This design was run with a modified .lib file in place of the original IHP SG13G2 PDK's. Gate delays, capacitances and power were changed (see the excerpt below), so these are not the results of the original IHP SG13G2. The PDK's .lef, .gds and wire RC files are unchanged.

==> src/rtl/nn_pkg.sv <==
// Constants and types shared by the input loader and the hidden layer.
package nn_pkg;

  localparam int unsigned NUM_INPUTS = 37;
  localparam int unsigned DATA_W     = 8;
  localparam logic [DATA_W-1:0] BIAS_VALUE = 8'd1;

  typedef enum logic [1:0] {
    IDLE,
    FILL,
    FULL,
    RESYNC
  } loader_state_t;

endpackage

==> src/rtl/pixel_bank.sv <==
// One frame worth of pixel registers: indexed byte write, whole-frame flat read.
module pixel_bank #(
  parameter int unsigned NUM_PIXELS = 36,
  parameter int unsigned DATA_W     = 8,
  parameter int unsigned IDX_W      = $clog2(NUM_PIXELS)
) (
  input  logic                         clk,
  input  logic                         rst_n,
  input  logic                         we,
  input  logic [IDX_W-1:0]             idx,
  input  logic [DATA_W-1:0]            data,
  output logic [NUM_PIXELS*DATA_W-1:0] rd_data
);

  logic [NUM_PIXELS-1:0][DATA_W-1:0] mem;

  // Comparator per entry keeps writes in range for any idx value.
  always_ff @(posedge clk or negedge rst_n) begin
    if (!rst_n) begin
      mem <= '0;
    end else begin
      for (int unsigned i = 0; i < NUM_PIXELS; i++) begin
        if (we && (idx == IDX_W'(i))) begin
          mem[i] <= data;
        end
      end
    end
  end

  assign rd_data = mem;

endmodule

==> src/rtl/input_frame_loader.sv <==
// Deserialises a pixel stream into double-buffered frames and presents each
// frame, with the bias byte on top, as one flat vector to the hidden layer.
module input_frame_loader import nn_pkg::*; #(
  parameter int unsigned NUM_PIXELS = nn_pkg::NUM_INPUTS - 1,
  parameter int unsigned DATA_W     = nn_pkg::DATA_W,
  parameter logic [DATA_W-1:0] BIAS_VALUE = nn_pkg::BIAS_VALUE
) (
  input  logic                             clk,
  input  logic                             rst_n,
  input  logic [DATA_W-1:0]                pix_data,
  input  logic                             pix_valid,
  input  logic                             pix_last,
  output logic                             pix_ready,
  output logic [(NUM_PIXELS+1)*DATA_W-1:0] frame_data,
  output logic                             frame_valid,
  input  logic                             frame_ready,
  output logic                             frame_err
);

  localparam int unsigned IDX_W    = $clog2(NUM_PIXELS);
  localparam int unsigned PIX_BITS = NUM_PIXELS * DATA_W;

  loader_state_t        state;
  logic [IDX_W-1:0]     idx;
  logic                 bank_sel;   // index of the bank currently being filled
  logic                 beat;
  logic                 xfer;
  logic                 at_last;
  logic                 bank_we;
  logic [PIX_BITS-1:0]  bank0_rd;
  logic [PIX_BITS-1:0]  bank1_rd;

  assign beat    = pix_valid && pix_ready;
  assign xfer    = frame_valid && frame_ready;
  assign at_last = (idx == IDX_W'(NUM_PIXELS - 1));
  assign bank_we = beat && (state == FILL);

  pixel_bank #(
    .NUM_PIXELS (NUM_PIXELS),
    .DATA_W     (DATA_W),
    .IDX_W      (IDX_W)
  ) u_bank0 (
    .clk     (clk),
    .rst_n   (rst_n),
    .we      (bank_we && !bank_sel),
    .idx     (idx),
    .data    (pix_data),
    .rd_data (bank0_rd)
  );

  pixel_bank #(
    .NUM_PIXELS (NUM_PIXELS),
    .DATA_W     (DATA_W),
    .IDX_W      (IDX_W)
  ) u_bank1 (
    .clk     (clk),
    .rst_n   (rst_n),
    .we      (bank_we && bank_sel),
    .idx     (idx),
    .data    (pix_data),
    .rd_data (bank1_rd)
  );

  // The presented bank is never the write target, so frame_data holds while stalled.
  assign frame_data = {BIAS_VALUE, (bank_sel ? bank0_rd : bank1_rd)};

  // Loader FSM: frame_valid doubles as the present-bank occupancy flag, FULL as fill-bank full.
  always_ff @(posedge clk or negedge rst_n) begin
    if (!rst_n) begin
      state       <= IDLE;
      idx         <= '0;
      bank_sel    <= 1'b0;
      pix_ready   <= 1'b0;
      frame_valid <= 1'b0;
      frame_err   <= 1'b0;
    end else begin
      frame_err <= 1'b0;
      case (state)
        IDLE: begin
          state     <= FILL;
          pix_ready <= 1'b1;
        end

        FILL: begin
          if (xfer) begin
            frame_valid <= 1'b0;
          end
          if (beat) begin
            idx <= idx + IDX_W'(1);
            if (at_last && pix_last) begin
              idx <= '0;
              if (!frame_valid || frame_ready) begin
                bank_sel    <= ~bank_sel;
                frame_valid <= 1'b1;
              end else begin
                state     <= FULL;
                pix_ready <= 1'b0;
              end
            end else if (pix_last) begin
              idx       <= '0;
              frame_err <= 1'b1;
            end else if (at_last) begin
              idx       <= '0;
              frame_err <= 1'b1;
              state     <= RESYNC;
            end
          end
        end

        FULL: begin
          if (xfer) begin
            bank_sel  <= ~bank_sel;
            state     <= FILL;
            pix_ready <= 1'b1;
          end
        end

        RESYNC: begin
          if (xfer) begin
            frame_valid <= 1'b0;
          end
          if (beat && pix_last) begin
            state <= FILL;
            idx   <= '0;
          end
        end

        default: begin
          state     <= IDLE;
          pix_ready <= 1'b0;
        end
      endcase
    end
  end

endmodule

==> config.mk <==
export PLATFORM = ihp-sg13g2
export DESIGN_NAME = input_frame_loader
export DESIGN_NICKNAME = d
export VERILOG_FILES = /design/src/rtl/nn_pkg.sv /design/src/rtl/pixel_bank.sv /design/src/rtl/input_frame_loader.sv
export SDC_FILE = /design/constraint.sdc
export NUM_CORES = 1
export LEC_CHECK = 0
export ABC_AREA = 1
export BUFFER_PORTS_ARGS = -buffer_cell sg13g2_buf_2
export CORE_MARGIN = 24
export CORE_UTILIZATION = 64
export DETAILED_ROUTE_END_ITERATION = 6
export GPL_TIMING_DRIVEN = 0
export LIB_FILES = /design/modified/sg13g2_stdcell_typ_1p20V_25C.lib
export PLACE_DENSITY = 0.88
export REMOVE_ABC_BUFFERS = 1
export SLEW_MARGIN = 20
export SYNTH_ARGS = -nofsm -noshare
export SYNTH_HDL_FRONTEND = slang
export SYNTH_HIERARCHICAL = 1
export SYNTH_SLANG_ARGS = --single-unit
==> constraint.sdc <==
create_clock -name clk -period 3.13 [get_ports clk]
set_input_delay 0.4695 -clock clk [delete_from_list [all_inputs] [get_ports clk]]
set_output_delay 0.4695 -clock clk [all_outputs]
set_load 0.005 [all_outputs]
==> ihp-sg13g2_excerpts/config.mk <==
# Some lines of ihp-sg13g2/config.mk
# The design's config.mk overrides what is set with ?=.
export DONT_USE_CELLS += \
sg13g2_lgcp_1 \
sg13g2_sighold \
sg13g2_slgcp_1 \
sg13g2_dfrbp_2
export CORE_MARGIN ?= 17.5
export PLACE_DENSITY ?= 0.65
export MIN_ROUTING_LAYER    ?= Metal2
export MAX_ROUTING_LAYER    ?= Metal5
==> ihp-sg13g2_excerpts/tech.lef <==
# Some lines of ihp-sg13g2/lef/sg13g2_tech.lef
LAYER Metal2
  TYPE ROUTING ;
  DIRECTION VERTICAL ;
  PITCH 0.48 ;
  WIDTH 0.20 ;
END Metal2
LAYER Metal3
  TYPE ROUTING ;
  DIRECTION HORIZONTAL ;
  PITCH 0.42 ;
  WIDTH 0.20 ;
END Metal3
LAYER Metal4
  TYPE ROUTING ;
  DIRECTION VERTICAL ;
  PITCH 0.48 ;
  WIDTH 0.20 ;
END Metal4
LAYER Metal5
  TYPE ROUTING ;
  DIRECTION HORIZONTAL ;
  PITCH 0.42 ;
  WIDTH 0.20 ;
END Metal5
# Some lines of ihp-sg13g2/lef/sg13g2_stdcell.lef
SITE CoreSite
  CLASS CORE ;
  SIZE 0.48 BY 3.78 ;
END CoreSite
==> ihp-sg13g2_excerpts/setRC.tcl <==
# Some lines of ihp-sg13g2/setRC.tcl
# kohm/um and pF/um, for estimates until the routed wires are extracted.
set_layer_rc -layer Metal2 -resistance 2.53519E-03 -capacitance 1.69121E-04
set_layer_rc -layer Metal3 -resistance 1.54329E-03 -capacitance 1.82832E-04
set_layer_rc -layer Metal4 -resistance 6.31424E-04 -capacitance 1.66454E-04
set_layer_rc -layer Metal5 -resistance 6.84051E-04 -capacitance 8.57431E-05
set_wire_rc -signal -resistance 2.07259E-03 -capacitance 1.73072E-04
set_wire_rc -clock -resistance 2.48603E-03 -capacitance 1.44812E-04
==> ihp-sg13g2_excerpts/modified/cells.lib <==
/* modified .lib: these are not the original PDK's values */
/* Excerpt of the modified library that the flow read. Cells: for some kinds of gate, the type with
   the most total area after synthesis of the first run. It also covers part of the worst setup path
   after synthesis of the first run. Delay tables are given for some arcs of that path, cut to the
   rows and columns near its slews and loads. Further tables are examples, with their first few
   index points only. Everything else is left out. */
/* /design/modified/sg13g2_stdcell_typ_1p20V_25C.lib (modified) */
library (sg13g2_stdcell_typ_1p20V_25C) {
  delay_model : table_lookup;
  capacitive_load_unit (1,pf);
  leakage_power_unit : "1pW";
  time_unit : "1ns";
  voltage_unit : "1V";
  nom_voltage : 1.2;
  power_lut_template (POWER_7x7ds1) {
    variable_1 : input_transition_time;
    variable_2 : total_output_net_capacitance;
  }
  lu_table_template (TIMING_DELAY_7x7ds1) {
    variable_1 : input_net_transition;
    variable_2 : total_output_net_capacitance;
  }
  power_lut_template (passive_POWER_7x1ds1) {
    variable_1 : input_transition_time;
  }
  cell (sg13g2_a21oi_1) {
    area : 9.072;
    cell_leakage_power : 146.531;
    pin (Y) {
      direction : "output";
      function : "!((A1*A2)+B1)";
      timing () {
        related_pin : "A1";
        timing_sense : negative_unate;
        timing_type : combinational;
        cell_rise (TIMING_DELAY_7x7ds1) {
          index_1 ("0.0186, 0.0966");
          index_2 ("0.001, 0.0234");
          values ( \
            "0.0417501, 0.159046", \
            "0.0646565, 0.187934" \
          );
        }
      }
    }
    pin (A1) {
      direction : "input";
      capacitance : 0.00367698;
    }
    pin (A2) {
      direction : "input";
      capacitance : 0.00372038;
    }
    pin (B1) {
      direction : "input";
      capacitance : 0.00351151;
    }
  }
  cell (sg13g2_buf_8) {
    area : 23.5872;
    cell_leakage_power : 1232.99;
    pin (X) {
      direction : "output";
      function : "A";
      timing () {
        related_pin : "A";
        timing_sense : positive_unate;
        timing_type : combinational;
        cell_rise (TIMING_DELAY_7x7ds1) {
          index_1 ("0.0186, 0.0966");
          index_2 ("0.001, 0.1872");
          values ( \
            "0.0508421, 0.117127", \
            "0.0852474, 0.152602" \
          );
        }
      }
    }
    pin (A) {
      direction : "input";
      capacitance : 0.0104503;
    }
  }
  cell (sg13g2_dfrbpq_1) {
    area : 48.9888;
    cell_leakage_power : 1082.29;
    pin (Q) {
      direction : "output";
      function : "IQ";
      timing () {
        related_pin : "CLK";
        timing_sense : non_unate;
        timing_type : rising_edge;
        cell_rise (TIMING_DELAY_7x7ds1) {
          index_1 ("0.0186, 0.0966");
          index_2 ("0.001, 0.0234, 0.039");
          values ( \
            "0.256352, 0.363352, 0.43439", \
            "0.317968, 0.425911, 0.49714" \
          );
        }
      }
    }
    pin (CLK) {
      direction : "input";
      capacitance : 0.00243732;
      internal_power () {
        rise_power (passive_POWER_7x1ds1) {
          index_1 ("0.0186, 0.0966");
          values ( \
            "0.0117096, 0.0113001" \
          );
        }
      }
    }
    pin (D) {
      direction : "input";
      capacitance : 0.00124927;
    }
    pin (RESET_B) {
      direction : "input";
      capacitance : 0.00447626;
    }
    ff (IQ,IQN) {
      clear : "RESET_B'";
      clocked_on : "CLK";
      next_state : "D";
    }
  }
  cell (sg13g2_inv_1) {
    area : 5.4432;
    cell_leakage_power : 169.479;
    pin (Y) {
      direction : "output";
      function : "!(A)";
      timing () {
        related_pin : "A";
        timing_sense : negative_unate;
        timing_type : combinational;
        cell_rise (TIMING_DELAY_7x7ds1) {
          index_1 ("0.0186, 0.0966");
          index_2 ("0.001, 0.0234");
          values ( \
            "0.0211816, 0.0874438", \
            "0.0410284, 0.1312" \
          );
        }
      }
    }
    pin (A) {
      direction : "input";
      capacitance : 0.00252336;
    }
  }
  cell (sg13g2_inv_2) {
    area : 7.2576;
    pin (Y) {
      direction : "output";
      function : "!(A)";
      timing () {
        related_pin : "A";
        timing_sense : negative_unate;
        timing_type : combinational;
        cell_rise (TIMING_DELAY_7x7ds1) {
          index_1 ("0.0186, 0.0966, 0.174");
          index_2 ("0.001, 0.0468");
          values ( \
            "0.0184183, 0.0868312", \
            "0.0346734, 0.130517", \
            "0.0425663, 0.164908" \
          );
        }
      }
    }
    pin (A) {
      direction : "input";
      capacitance : 0.00499389;
    }
  }
  cell (sg13g2_mux2_1) {
    area : 18.144;
    cell_leakage_power : 539.482;
    pin (X) {
      direction : "output";
      function : "(!S*A0)+(S*A1)";
      timing () {
        related_pin : "A0";
        timing_sense : positive_unate;
        timing_type : combinational;
        cell_rise (TIMING_DELAY_7x7ds1) {
          index_1 ("0.0186, 0.0966");
          index_2 ("0.001, 0.0234, 0.039");
          values ( \
            "0.104202, 0.197346, 0.255893", \
            "0.151042, 0.244625, 0.3033" \
          );
        }
      }
      internal_power () {
        related_pin : "S";
        rise_power (POWER_7x7ds1) {
          index_1 ("0.0186, 0.0966, 0.174");
          index_2 ("0.001, 0.0234");
          values ( \
            "0.0103475, 0.0107814", \
            "0.0102434, 0.0106553", \
            "0.0102078, 0.010539" \
          );
        }
      }
    }
    pin (A0) {
      direction : "input";
      capacitance : 0.00280836;
    }
    pin (A1) {
      direction : "input";
      capacitance : 0.00291346;
    }
    pin (S) {
      direction : "input";
      capacitance : 0.00510081;
    }
  }
  cell (sg13g2_nand2_1) {
    area : 7.2576;
    cell_leakage_power : 168.991;
    pin (Y) {
      direction : "output";
      function : "!(A*B)";
      timing () {
        related_pin : "B";
        timing_sense : negative_unate;
        timing_type : combinational;
        cell_rise (TIMING_DELAY_7x7ds1) {
          index_1 ("0.0186, 0.0966, 0.174");
          index_2 ("0.001, 0.0234, 0.039");
          values ( \
            "0.0238312, 0.0812133, 0.120182", \
            "0.0470129, 0.120126, 0.160212", \
            "0.0593441, 0.15129, 0.195708" \
          );
        }
      }
      internal_power () {
        related_pin : "B";
        rise_power (POWER_7x7ds1) {
          index_1 ("0.0186, 0.0966, 0.174");
          index_2 ("0.001, 0.0234");
          values ( \
            "0.00247441, 0.00266157", \
            "0.0022809, 0.00248889", \
            "0.00242848, 0.00241066" \
          );
        }
      }
    }
    pin (A) {
      direction : "input";
      capacitance : 0.0034054;
    }
    pin (B) {
      direction : "input";
      capacitance : 0.00351418;
    }
  }
  cell (sg13g2_nand3_1) {
    area : 9.072;
    pin (Y) {
      direction : "output";
      function : "!(A*B*C)";
      timing () {
        related_pin : "B";
        timing_sense : negative_unate;
        timing_type : combinational;
        cell_fall (TIMING_DELAY_7x7ds1) {
          index_1 ("0.0186, 0.0966");
          index_2 ("0.001, 0.0234, 0.039");
          values ( \
            "0.0479833, 0.169779, 0.25348", \
            "0.0713708, 0.200759, 0.284882" \
          );
        }
      }
    }
    pin (A) {
      direction : "input";
      capacitance : 0.00339813;
    }
    pin (B) {
      direction : "input";
      capacitance : 0.0035512;
    }
    pin (C) {
      direction : "input";
      capacitance : 0.00351542;
    }
  }
  cell (sg13g2_nor2_2) {
    area : 10.8864;
    cell_leakage_power : 404.701;
    pin (Y) {
      direction : "output";
      function : "!(A+B)";
      timing () {
        related_pin : "A";
        timing_sense : negative_unate;
        timing_type : combinational;
        cell_rise (TIMING_DELAY_7x7ds1) {
          index_1 ("0.0186, 0.0966, 0.174");
          index_2 ("0.001, 0.0234");
          values ( \
            "0.058304, 0.15718", \
            "0.0928376, 0.202609", \
            "0.110394, 0.23788" \
          );
        }
      }
    }
    pin (A) {
      direction : "input";
      capacitance : 0.00516495;
    }
    pin (B) {
      direction : "input";
      capacitance : 0.00498784;
    }
  }
  cell (sg13g2_o21ai_1) {
    area : 9.072;
    cell_leakage_power : 163.366;
    pin (Y) {
      direction : "output";
      function : "!((A1+A2)*B1)";
      timing () {
        related_pin : "A1";
        timing_sense : negative_unate;
        timing_type : combinational;
        cell_rise (TIMING_DELAY_7x7ds1) {
          index_1 ("0.0186, 0.0966, 0.174");
          index_2 ("0.001, 0.0234");
          values ( \
            "0.0868939, 0.290715", \
            "0.123953, 0.332842", \
            "0.148049, 0.368895" \
          );
        }
      }
    }
    pin (A1) {
      direction : "input";
      capacitance : 0.00438302;
    }
    pin (A2) {
      direction : "input";
      capacitance : 0.00434278;
    }
    pin (B1) {
      direction : "input";
      capacitance : 0.00417252;
    }
  }
  cell (sg13g2_tiehi) {
    area : 7.2576;
    cell_leakage_power : 117.294;
    pin (L_HI) {
      direction : "output";
      function : "1";
    }
  }
}
The following results are with the modified .lib, not the original.
# [After elaboration in Yosys (flattened, before gate mapping)]
# Index checks and enable logic that the tools add are counted.
[word_totals] out_inout_bits=299 inputBits=13 elab_cells=253 ff_bits=588
[op_classes] n_addsub=1 reduce_logical=91 muxes=35 bitwise_logic=1 n_eq_ne=47
[ops] operator="two-way mux 288 bit" n=1
[ops] operator="== test 6 x 5 -> 1 bit (second input constant)" n=16
[ops] operator="logical AND 1 bit" n=79
[ops] operator="== test 6 x 4 -> 1 bit (second input constant)" n=8
[ops] operator="two-way mux 6 bit" n=5
[ops] operator="== test 6 x 3 -> 1 bit (second input constant)" n=4
[ops] operator="== test 6 bit (second input constant)" n=4
[ops] operator="two-way mux 1 bit" n=17
[ops] operator="two-way mux 2 bit" n=7
[ops] operator="== test 6 x 2 -> 1 bit (second input constant)" n=2
[ops] operator="case mux 6 bit (2 select lines)" n=1
[ops] operator="AND reduction 5 bit" n=2
[ops] operator="!= test 2 bit (second input constant)" n=4
[ops] operator="case mux 2 bit (4 select lines)" n=1
[ops] operator="adder 6 x 1 -> 6 bit (second input constant)" n=1
[ops] operator="== test 6 x 1 -> 1 bit (second input constant)" n=1
[ops] operator="zero test 6 bit" n=1
[ops] operator="!= test 3 x 2 -> 1 bit (second input constant)" n=2
[ops] operator="AND reduction 6 bit" n=1
[ops] operator="== test 2 bit (second input constant)" n=2
[ops] operator="!= test 2 x 1 -> 1 bit (second input constant)" n=2
[ops] operator="case mux 1 bit (2 select lines)" n=2
[ops] operator="nonzero test 2 bit" n=2
[ops] operator="!= test 3 bit (second input constant)" n=1
[ops] operator="other kinds (8)" n=9

# [Longest topological paths before layout]
# Gate-level depths: netlist of the first run.
[depth] depth_word=6 ltp_mapped=12 ltp_nobuf=10

# [Cells and area by module]
# Netlist of the first run, hierarchy kept.
[modules_own_cells] mod="pixel_bank" seq_area_each_um2=14108.8 instances=2 area_each_um2=23545.5 cells_per_inst=1327
[modules_own_cells] mod="input_frame_loader" seq_area_each_um2=587.9 instances=1 area_each_um2=6987.2 cells_per_inst=443

# [Worst setup path before layout of the first run]
# Ideal clock, no wire load.
[synth_path] path_kind="input port to flip-flop" startpoint="input port pix_valid" endpoint="register u_bank0.mem (netlist bit u_bank0/rd_data[144])" path_buffers=3 stages=11 arrival_ns=1.259 setup_time_ns=0.192 t_required_ns=2.938 path_slack_ns=1.679 cell_sequence="nand2_2 -> nor2_2 -> nand2_1 -> inv_1 -> nand3_1 -> inv_2 -> buf_8 -> buf_8 -> buf_8 -> nand3_1 -> nand2_1"
[synth_via] elab_chain_len=4
[synth_rtl] item="start: declaration" line="input_frame_loader.sv:11" rtl="input logic pix_valid,"
[synth_rtl] item="logical AND 1 bit" line="input_frame_loader.sv:33" rtl="assign beat = pix_valid && pix_ready;"
[synth_rtl] item="logical AND 1 bit" line="input_frame_loader.sv:36" rtl="assign bank_we = beat && (state == FILL);"
[synth_rtl] item="logical AND 1 bit" line="input_frame_loader.sv:45" rtl=".we (bank_we && !bank_sel),"
[synth_rtl] item="logical AND 1 bit" line="pixel_bank.sv:23" rtl="if (we && (idx == IDX_W'(i))) begin"
[synth_rtl] item="end signal: indexed assignment" line="pixel_bank.sv:24" rtl="mem[i] <= data;"
[synth_rtl] item="end: declaration" line="pixel_bank.sv:15" rtl="logic [NUM_PIXELS-1:0][DATA_W-1:0] mem;"
# No other way between the ends.
# A chain may end at the register's enable or synchronous reset.

# [Worst setup path after layout of the first run]
[layout_path] startpoint="register bank_sel" endpoint="register u_bank0.mem (netlist bit u_bank0/rd_data[215])"
[layout_via] elab_chain_len=3
[layout_rtl] item="start: declaration" line="input_frame_loader.sv:25" rtl="logic bank_sel;"
[layout_rtl] item="start signal: assignment" line="input_frame_loader.sv:93" rtl="bank_sel <= ~bank_sel;"
[layout_rtl] item="start signal: assignment" line="input_frame_loader.sv:112" rtl="bank_sel <= ~bank_sel;"
[layout_rtl] item="zero test 1 bit" line="input_frame_loader.sv:45"
[layout_rtl] item="logical AND 1 bit" line="input_frame_loader.sv:45"
[layout_rtl] item="logical AND 1 bit" line="pixel_bank.sv:23"
# No other way between the ends.

# [Cells and area after synthesis of the first run, for the excerpt's cell types]
[synth_cells_by_type] lib_cell="dfrbpq_1" n=588 total_area_um2=28805.4
[synth_cells_by_type] lib_cell="nand2_1" n=1186 total_area_um2=8607.5
[synth_cells_by_type] lib_cell="nand3_1" n=594 total_area_um2=5388.8
[synth_cells_by_type] lib_cell="mux2_1" n=288 total_area_um2=5225.5
[synth_cells_by_type] lib_cell="buf_8" n=133 total_area_um2=3137.1
[synth_cells_by_type] lib_cell="nor2_2" n=35 total_area_um2=381.0
[synth_cells_by_type] lib_cell="inv_1" n=20 total_area_um2=108.9
[synth_cells_by_type] lib_cell="inv_2" n=11 total_area_um2=79.8
[synth_cells_by_type] lib_cell="a21oi_1" n=6 total_area_um2=54.4
[synth_cells_by_type] lib_cell="o21ai_1" n=1 total_area_um2=9.1
[synth_cells_by_type] lib_cell="tiehi" n=1 total_area_um2=7.3
[synth_cells_by_type] lib_cell="other types (12)" n=234 total_area_um2=2273.4
[synth_cells_by_type] lib_cell="all cells" n=3097 total_area_um2=54078.1

# [Worst setup path after synthesis of the first run, arc by arc]
# Ideal clock, no wire load.
[synth_launch] path_kind="input port to flip-flop" input_arrival_ns=0.4695
[synth_arcs] lib_cell="nand2_2" pins="A -> Y" edges="rise -> fall" in_slew_ns=0.0000 output_load_pF=0.0112 arc_delay_ns=0.0397
[synth_arcs] lib_cell="nor2_2" pins="A -> Y" edges="fall -> rise" in_slew_ns=0.0526 output_load_pF=0.0132 arc_delay_ns=0.1298
[synth_arcs] lib_cell="nand2_1" pins="A -> Y" edges="rise -> fall" in_slew_ns=0.1163 output_load_pF=0.0025 arc_delay_ns=0.0576
[synth_arcs] lib_cell="inv_1" pins="A -> Y" edges="fall -> rise" in_slew_ns=0.0405 output_load_pF=0.0110 arc_delay_ns=0.0594
[synth_arcs] lib_cell="nand3_1" pins="B -> Y" edges="rise -> fall" in_slew_ns=0.0575 output_load_pF=0.0049 arc_delay_ns=0.0815
[synth_arcs] lib_cell="inv_2" pins="A -> Y" edges="fall -> rise" in_slew_ns=0.0710 output_load_pF=0.0106 arc_delay_ns=0.0476
[synth_arcs] lib_cell="buf_8" pins="A -> X" edges="rise -> rise" in_slew_ns=0.0395 output_load_pF=0.0740 arc_delay_ns=0.0862
[synth_arcs] lib_cell="buf_8" pins="A -> X" edges="rise -> rise" in_slew_ns=0.0458 output_load_pF=0.1062 arc_delay_ns=0.1005
[synth_arcs] lib_cell="buf_8" pins="A -> X" edges="rise -> rise" in_slew_ns=0.0601 output_load_pF=0.0366 arc_delay_ns=0.0819
[synth_arcs] lib_cell="nand3_1" pins="C -> Y" edges="rise -> fall" in_slew_ns=0.0303 output_load_pF=0.0034 arc_delay_ns=0.0679
[synth_arcs] lib_cell="nand2_1" pins="B -> Y" edges="fall -> rise" in_slew_ns=0.0608 output_load_pF=0.0012 arc_delay_ns=0.0371
[synth_capture] arrival_ns=1.2587 t_required_ns=2.9378 path_slack_ns=1.6791

The following results are with the modified .lib, not the original.
==> metrics.cfg, run 1 <==
[status]
run_status=finished, violations left
violations=fanout limit

[routing]
via_count=26300
avgRoutedWirePerCell_um=37.2
postRouteWirelength_um=139000
wl_metal4_um=13700
drc_errors=0
routed.top_layer=Metal5
wl_metal2_um=67400
ant_nets=0
first_iter_violations=2329
firstDrtPassIters=5
wl_metal3_um=57500
via_per_inst=7.05

[place]
place_congestion=0.544
dp_cells=3636
numPortBuffers=303
pre_cts_ws_ns=0.473
dp_hpwl_um=103000

[worst_setup_path]
path_max_fanout=8
cp.required_ns=3.24
cp-start-kind=register
path_class=reg -> reg
end_kind=register
crit_arrival_ns=2.77

[synth]
synth_most_common_cell=nand2_1
synth_top_area_cell=dfrbpq_1
synthTopCellsByArea=dfrbpq_1 (53%), nand2_1 (16%), nand3_1 (10%)
syn_avg_cell_area_um2=17.5
ys_top_cells_by_count=nand2_1 (1186), nand3_1 (594), dfrbpq_1 (588), mux2_1 (288), buf_8 (133)
synth-warning-count=5
syn_inst=3097
ys_seq_area_frac=0.533
synth.distinct_cells=23
synth-seq-cells=588
netlist_area_mm2=0.0541
synth_top_area_frac=0.533
synth-main-ff-cell=dfrbpq_1

[grt]
grt.overflow.total=0
grt_pass1_vias=25600
grt_use_total=0.153
antenna_found_initial=0
grt_first_pass_wirelength_um=206000
grt_max_degree=17

[die]
fp.dieH_um=339
dieArea_mm2=0.115
dieWidth_um=339
pin_count=312
std_cell_rows=76
initial_core_util=0.648
tap-cell-count=0
coreArea_mm2=0.0834

[timing]
fmax_ghz=0.377
drv_fanout=1
tightest_slew_ns=0.361
slew_viol_final=0
grt_setup_unrepaired=no
skew_ns=0.0147
fin_setup_tns_ns=0
period_needed_ns=2.65
holdWs_ns=0.419
final_hold_viol_count=0
layout_setup_ws_ns=0.476
finalCritPeriodShare=0.848
finalSetupViolCount=0
slew_headroom=0.856

[clock_network]
root_buffer=buf_16
ctsHoldBuffers=0
cts_made_buffers=91
cts_resized=0
worstSkewPairLatency_ns=0.32
clk_pin_slew_ns=0.02
clock_sinks=588
cts_htree_levels=4
cts_tree=built
clockBufferDepth=3
post_cts.repair.setup_buffers=0

[final_layout]
multi_input_area_mm2=0.0208
area_delta_synth_final_pct=12.2
drive_gt1_frac=0.149
fin_nets=3742
regArea_mm2=0.0288
antennaDiodeCount=0
fillers=3376
fin_cells=3734

[power]
power_mw=21.6
ir_drop_mv=10.0
p_leak_nw=3770
power.density_mw_per_mm2=357

[job]
max-cap-violations=0

[min_path]
hold_class=reg -> reg

==> report_power, final <==
| part | internal [mW] | switching, mW |
|---|---|---|
| registers | 10.8 | 0.0000000000000000526 |
| logic | 0.0780 | 0.248 |
| clock network | 8.14 | 2.38 |
| total | 19.0 | 2.63 |
==> worst max-delay path, cell delays in order, from the launching register on <==
cell,delay (ns)
dfrbpq_1,0.31
buf_1,0.19
buf_1,0.17
inv_1,0.08
nand2_1,0.06
inv_1,0.08
nand3_1,0.09
inv_2,0.04
buf_1,0.14
buf_1,0.24
buf_1,0.28
buf_1,0.18
buf_1,0.25
nand2_2,0.23
nand2_1,0.08
nand2_1,0.05
==> per-layer routing <==
metal   up-vias  global-route usage
Metal1    11900                   -
Metal2    12500               0.393
Metal3     1814               0.223
Metal4       64              0.0157
Metal5        -                   0
==> flip-flops by register name (all words and copies together) (netlist names) <==
| register | count |
|---|---|
| idx | 6 |
| frame_err | 1 |
| frame_valid | 1 |
| bank_sel | 1 |
| u_bank0/rd_data | 288 |
| pix_ready | 1 |
| state | 2 |
| u_bank1/rd_data | 288 |
==> per-stage QoR <==
stage               area, um2  utilization
floorplan               50000            -
global placement        52800        0.633
detailed placement      56300        0.674
CTS                     60700        0.727
global route            60700        0.727
finish                  60700        0.727
==> cells in the final DEF, fill, tap and decap left out, types with 2 or more instances in the layout <==
master    netlist  layout
nand2_1      1186    1186
nand3_1       594     594
dfrbpq_1      588     588
buf_1          67     478
buf_2          44     303
mux2_1        288     288
buf_16          0      97
nand2_2        96      96
nor2_2         35      35
inv_1          20      20
inv_2          11      11
tielo           1       7
a21oi_1         6       6
inv_8           6       6
inv_4           5       5
nand4_1         4       4
nand2b_1        3       3
a22oi_1         2       2
==> cell type report <==
cell class	count	area share
Sequential cell	588	0.475
Multi-Input combinational cell	2217	0.343
Timing Repair Buffer	781	0.102
Clock buffer	98	0.0729
Inverter	42	0.00580
Tie cell	8	0.000957
==> cell families (layout without fill, tap and decap cells) <==
logic type             after synthesis  count (layout)  share of synthesized area
AO/OA/AOI/OAI                        9               9                    0.00158
buffers and inverters              290             921                     0.0820
flip-flops                         588             588                      0.533
multiplexers                       288             288                     0.0966
AND/OR/NAND/NOR                   1920            1920                      0.287
other                                2               8                   0.000268
==> path summary, 6_finish.rpt <==
| path | start | endpoint | slack (ns) | cells past startpoint |
|---|---|---|---|---|
| max | bank_sel | u_bank0/rd_data[215] | 0.48 | 15 |
| min | u_bank1/rd_data[41] | u_bank1/rd_data[41] | 0.42 | 2 |
| max reg2reg | bank_sel | u_bank0/rd_data[215] | 0.48 | 15 |
| min reg2reg | u_bank1/rd_data[41] | u_bank1/rd_data[41] | 0.42 | 2 |
| max in group asynchronous | rst_n | u_bank0/rd_data[131] | 1.63 | 6 |
| min in group asynchronous | rst_n | u_bank1/rd_data[90] | 0.81 | 3 |
No activity file was read; power rests on OpenSTA's default activity.
==> inputs of run 2 (changes only) <==
Settings changed: CORE_UTILIZATION 64 to 59, PLACE_DENSITY 0.88 to 0.82.
Clock period 3.13 ns to 2.7 ns, I/O delays scaled along.
The following results are with the modified .lib, not the original.
==> metrics.cfg, run 2 (synthesis gave the netlist of run 1 again) <==
[status]
run_status=finished, violations left
violations=fanout limit

[place]
dp_hpwl_um=103000
numPortBuffers=303
place_congestion=0.551
dp_cells=3634

[routing]
via_per_inst=6.85
first_iter_violations=1999
ant_nets=0
via_count=25500
drc_errors=0
avgRoutedWirePerCell_um=36.4
firstDrtPassIters=5
postRouteWirelength_um=136000

[power]
power_mw=25.0
power.density_mw_per_mm2=413
p_leak_nw=4590
ir_drop_mv=13.0

[clock_network]
clock_sinks=588
worstSkewPairLatency_ns=0.35
ctsHoldBuffers=0
clockBufferDepth=3
root_buffer=buf_16
cts_made_buffers=91
cts_htree_levels=4
cts_tree=built
clk_pin_slew_ns=0.02

[final_layout]
multi_input_area_mm2=0.0208
area_delta_synth_final_pct=12.1
fin_nets=3736
fillers=4061
drive_gt1_frac=0.150
antennaDiodeCount=0
layout_commonest_cell=nand2_1
fin_cells=3728
layout_common_cells=nand2_1 (1186), nand3_1 (594), dfrbpq_1 (588)
regArea_mm2=0.0288

[worst_setup_path]
path_max_fanout=8
critical_path.most_common_cell=buf_1
regToRegEndpoint=u_bank0/rd_data[41]
reg2reg_depth=15
r2r_setup_slack_ns=0.12
crit_arrival_ns=2.70
crit_chain=buf_1 > buf_1 > buf_1 > inv_1 > nand2_1 > inv_1 > nand3_1 > inv_2 > buf_1 > buf_1 > buf_1 > buf_1 > nand2_2 > nand2_1 > nand2_1
cp.required_ns=2.81
path_class=reg -> reg
worstReg2RegStart=bank_sel
cp-start-kind=register
end_kind=register
slowest_stage=dfrbpq_1
cp_slowest_stage_delay_ns=0.29

[min_path]
worstHoldStart=pix_last
hold_class=in -> reg
min_to=frame_err
hold_depth=4

[timing]
grt_setup_unrepaired=no
slew_headroom=0.844
holdWs_ns=0.372
drv_fanout=1
fmax_ghz=0.387
finalCritPeriodShare=0.957
final_hold_viol_count=0
fin_setup_tns_ns=0
finalSetupViolCount=0
skew_ns=0.0539
slew_viol_final=0
tightest_slew_ns=0.392
period_needed_ns=2.58

[grt]
antenna_found_initial=2
grt.overflow.total=0
grt_pass1_vias=25000
grt_max_degree=17
grt_first_pass_wirelength_um=200000
grt_use_total=0.141

[die]
std_cell_rows=79
fp.dieH_um=351
pin_count=312
dieWidth_um=351
dieArea_mm2=0.123
initial_core_util=0.599
tap-cell-count=0
coreArea_mm2=0.0903

[job]
max-cap-violations=0

-- run 2: critical path, delay by kind of cell, from the launching register on --
family	cells	cell delay [ns]
buf+inv	10	1.62
flops	1	0.29
simple gates	5	0.48
-- run 2: worst max-delay path by stage --
stage,startpoint,end,slack (ns),cells past startpoint
2_1_floorplan,bank_sel,u_bank1/rd_data[192],-6.59,7
3_3_place_gp,bank_sel,u_bank1/rd_data[159],-10.92,7
3_5_place_dp,bank_sel,u_bank1/rd_data[40],-0.04,15
4_1_cts,bank_sel,u_bank1/rd_data[40],0.03,14
5_1_grt,bank_sel,u_bank1/rd_data[153],0.009,15
6_report,bank_sel,u_bank0/rd_data[41],0.12,15
-- run 2: cell type report --
class                           count  share of cell area
Inverter                           42             0.00580
Sequential cell                   588               0.475
Timing Repair Buffer              775               0.102
Tie cell                            8            0.000957
Multi-Input combinational cell   2217               0.343
Clock buffer                       98              0.0729
-- run 2: metal layers --
layer   routed length (um)  vias up  track usage
Metal1                   -    11900            -
Metal2               66100    12200        0.352
Metal3               57900     1403        0.210
Metal4               11200       33       0.0152
Metal5                 430        -      0.00111
-- run 2: power by group --
part           total [mW]  internal (mW)         switching [mW]
sequential           12.5           12.5  0.0000000000000000544
combinational       0.375         0.0889                  0.285
clock                12.2           9.43                   2.72
-- run 2: stage by stage --
step | worst slack [ns] | instance area (um2) | util
2_1_floorplan | -6.59 | 50000 | -
3_5_place_dp | -0.0370 | 56200 | 0.623
5_1_grt | 0.00941 | 60600 | 0.672
4_1_cts | 0.0309 | 60700 | 0.672
6_report | 0.116 | 60600 | 0.672
3_3_place_gp | -10.92 | 52800 | 0.585
-- run 2: repair_timing --
action | in CTS | in global routing
resized for setup | 2 | 1
endpoints found under the hold margin | 0 | 0
endpoints found under the setup margin | 18 | 33
setup buffers | 0 | 0
==> inputs of run 3 (changes only) <==
Settings changed: ABC_AREA 1 to unset, CORE_UTILIZATION 59 to 58.
The following results are with the modified .lib, not the original.
==> metrics.cfg, run 3 <==
[status]
run_status=finished, violations left
violations=fanout limit, setup timing

[worst_setup_path]
cp.required_ns=2.81
regToRegEndpoint=u_bank1/rd_data[251]
path_depth=10
r2r_setup_slack_ns=-0.07
worstReg2RegStart=state[0]
cp_slowest_stage_delay_ns=0.42
crit_buf_inv=4
cp-start-kind=register
reg2reg_depth=10
slowest_stage=dfrbpq_1
path_max_fanout=8
path_class=reg -> reg
end_kind=register
cpLargestDelayFamily=simple AND/OR/NAND/NOR gates
crit_arrival_ns=2.88
crit_chain=nor2b_2 > nand2_2 > nor2_1 > nand3b_1 > buf_4 > buf_1 > buf_1 > nor3_2 > buf_4 > mux2_1

[final_layout]
fillers=3339
fin_nets=2411
fin_util=0.687
layout_commonest_cell=mux2_1
layout_common_cells=mux2_1 (865), dfrbpq_1 (588), buf_2 (320)
regArea_mm2=0.0288
drive_gt1_frac=0.238
multi_input_area_mm2=0.0179
antennaDiodeCount=0
area_delta_synth_final_pct=17.0
fin_cells=2403
final_area_mm2=0.0573

[clock_network]
worstSkewPairLatency_ns=0.32
clockBufferDepth=3
cts_tree=built
cts_made_buffers=91
clk_pin_slew_ns=0.02
ctsHoldBuffers=0
root_buffer=buf_16
cts_htree_levels=4
clock_sinks=588

[timing]
fmax_ghz=0.361
final_hold_viol_count=0
grt_setup_unrepaired=yes
layout_setup_ws_ns=-0.0739
finalSetupViolCount=81
tightest_slew_ns=0.463
slew_viol_final=0
drv_fanout=1
period_needed_ns=2.77
finalCritPeriodShare=1.03
fin_setup_tns_ns=-2.64
skew_ns=0.0112
slew_headroom=0.815

[synth]
synth-warning-count=5
synth-main-ff-cell=dfrbpq_1
netlist_area_mm2=0.0490
synth_top_area_frac=0.588
synthTopCellsByArea=dfrbpq_1 (59%), mux2_1 (32%), buf_4 (2.1%)
synth.distinct_cells=35
ys_seq_area_frac=0.588
synth-seq-cells=588
syn_inst=1813
synth_top_area_cell=dfrbpq_1
syn_avg_cell_area_um2=27.0
synth_most_common_cell=mux2_1
ys_top_cells_by_count=mux2_1 (865), dfrbpq_1 (588), buf_1 (75), buf_4 (70), buf_2 (48)

[routing]
postRouteWirelength_um=110000
ant_nets=0
firstDrtPassIters=5
drc_errors=0
first_iter_violations=853
via_per_inst=7.01
via_count=16800
avgRoutedWirePerCell_um=45.6

[job]
max-cap-violations=0

[power]
ir_drop_mv=7.80
power.density_mw_per_mm2=552
p_leak_nw=4320

[place]
post_dp_cell_area_mm2=0.0517
numPortBuffers=303
place_congestion=0.539
dp_cells=2216
dp_hpwl_um=80900

[min_path]
hold_depth=3
hold_class=in -> reg
worstHoldStart=frame_ready
min_to=state[0]

[die]
pin_count=312
dieWidth_um=339
dieArea_mm2=0.115
std_cell_rows=76
fp.dieH_um=339
initial_core_util=0.587
tap-cell-count=0
coreArea_mm2=0.0834

[grt]
grt.overflow.total=0
grt_first_pass_wirelength_um=160000
grt_use_total=0.122
antenna_found_initial=0
grt_pass1_vias=18600
grt_max_degree=17

run 3: changes by cell type after synthesis, moves of 34 or more:
| cell | delta |
|---|---|
| mux2_1 | +577 |
| nor2_2 | -34 |
| nand2_2 | -90 |
| nand3_1 | -591 |
| nand2_1 | -1182 |
| buf_8 | -127 |
| nor3_2 | +42 |
| buf_4 | +66 |
run 3: cells by family (layout without fill, tap and decap cells):
group / Yosys count / count (layout) / share of synthesized area
other: 2 / 8 / 0.000296
AO/OA/AOI/OAI: 13 / 13 / 0.00259
buffers and inverters: 207 / 791 / 0.0462
XOR/XNOR: 4 / 4 / 0.00119
flip-flops: 588 / 588 / 0.588
multiplexers: 865 / 865 / 0.320
AND/OR/NAND/NOR: 134 / 134 / 0.0413
run 3: worst register-to-register path, delay by kind of cell (launching register included):
family,cells,stage delay [ns]
buffers and inverters,4,0.75
flip-flops,1,0.42
multiplexers,1,0.23
AND/OR/NAND/NOR,5,1.17
run 3: timing repair:
action                     in CTS  in global routing
pin swaps                      61                 13
setup buffers                  76                 13
resized for setup               0                  1
setup endpoints to repair     516                244
run 3: how the worst max path moves through the flow:
stage,start,endpoint,slack (ns)
floorplan,bank_sel,u_bank0/rd_data[160],-7.32
global placement,bank_sel,u_bank0/rd_data[211],-12.03
detailed placement,state[0],u_bank0/rd_data[215],-0.67
CTS,state[0],u_bank0/rd_data[158],0.01
global route,bank_sel,u_bank1/rd_data[239],-0.20
finish,state[0],u_bank1/rd_data[251],-0.07
run 3: area by class of cell:
cell class | instances | area share
tie cells | 8 | 0.00101
multi-input cells | 1016 | 0.312
repair buffers | 687 | 0.106
clock buffers | 98 | 0.0772
flip-flops and latches | 588 | 0.503
inverters | 6 | 0.000570
run 3: metal layers:
| layer | vias up | global-route usage | routed length, um |
|---|---|---|---|
| Metal1 | 8092 | - | - |
| Metal3 | 314 | 0.193 | 48200 |
| Metal2 | 8435 | 0.303 | 59400 |
| Metal4 | 7 | 0.00175 | 2020 |
| Metal5 | - | 0 | 26 |
run 3: power breakdown:
group	internal (mW)	total, mW	switching [mW]
clock network	9.43	12.1	2.71
registers	14.3	14.7	0.410
logic	2.90	4.81	1.92
total	26.6	31.6	5.04
run 3: stage by stage:
stage                     worst slack (ns)  hold slack (ns)  power, mW
after CTS                           0.0136            0.312       31.6
after global placement              -12.03            0.459       19.4
after detailed placement            -0.672            0.480       19.5
after floorplan                      -7.32            0.452       18.1
after global routing                -0.204            0.329       32.3
final                              -0.0739            0.371       31.6
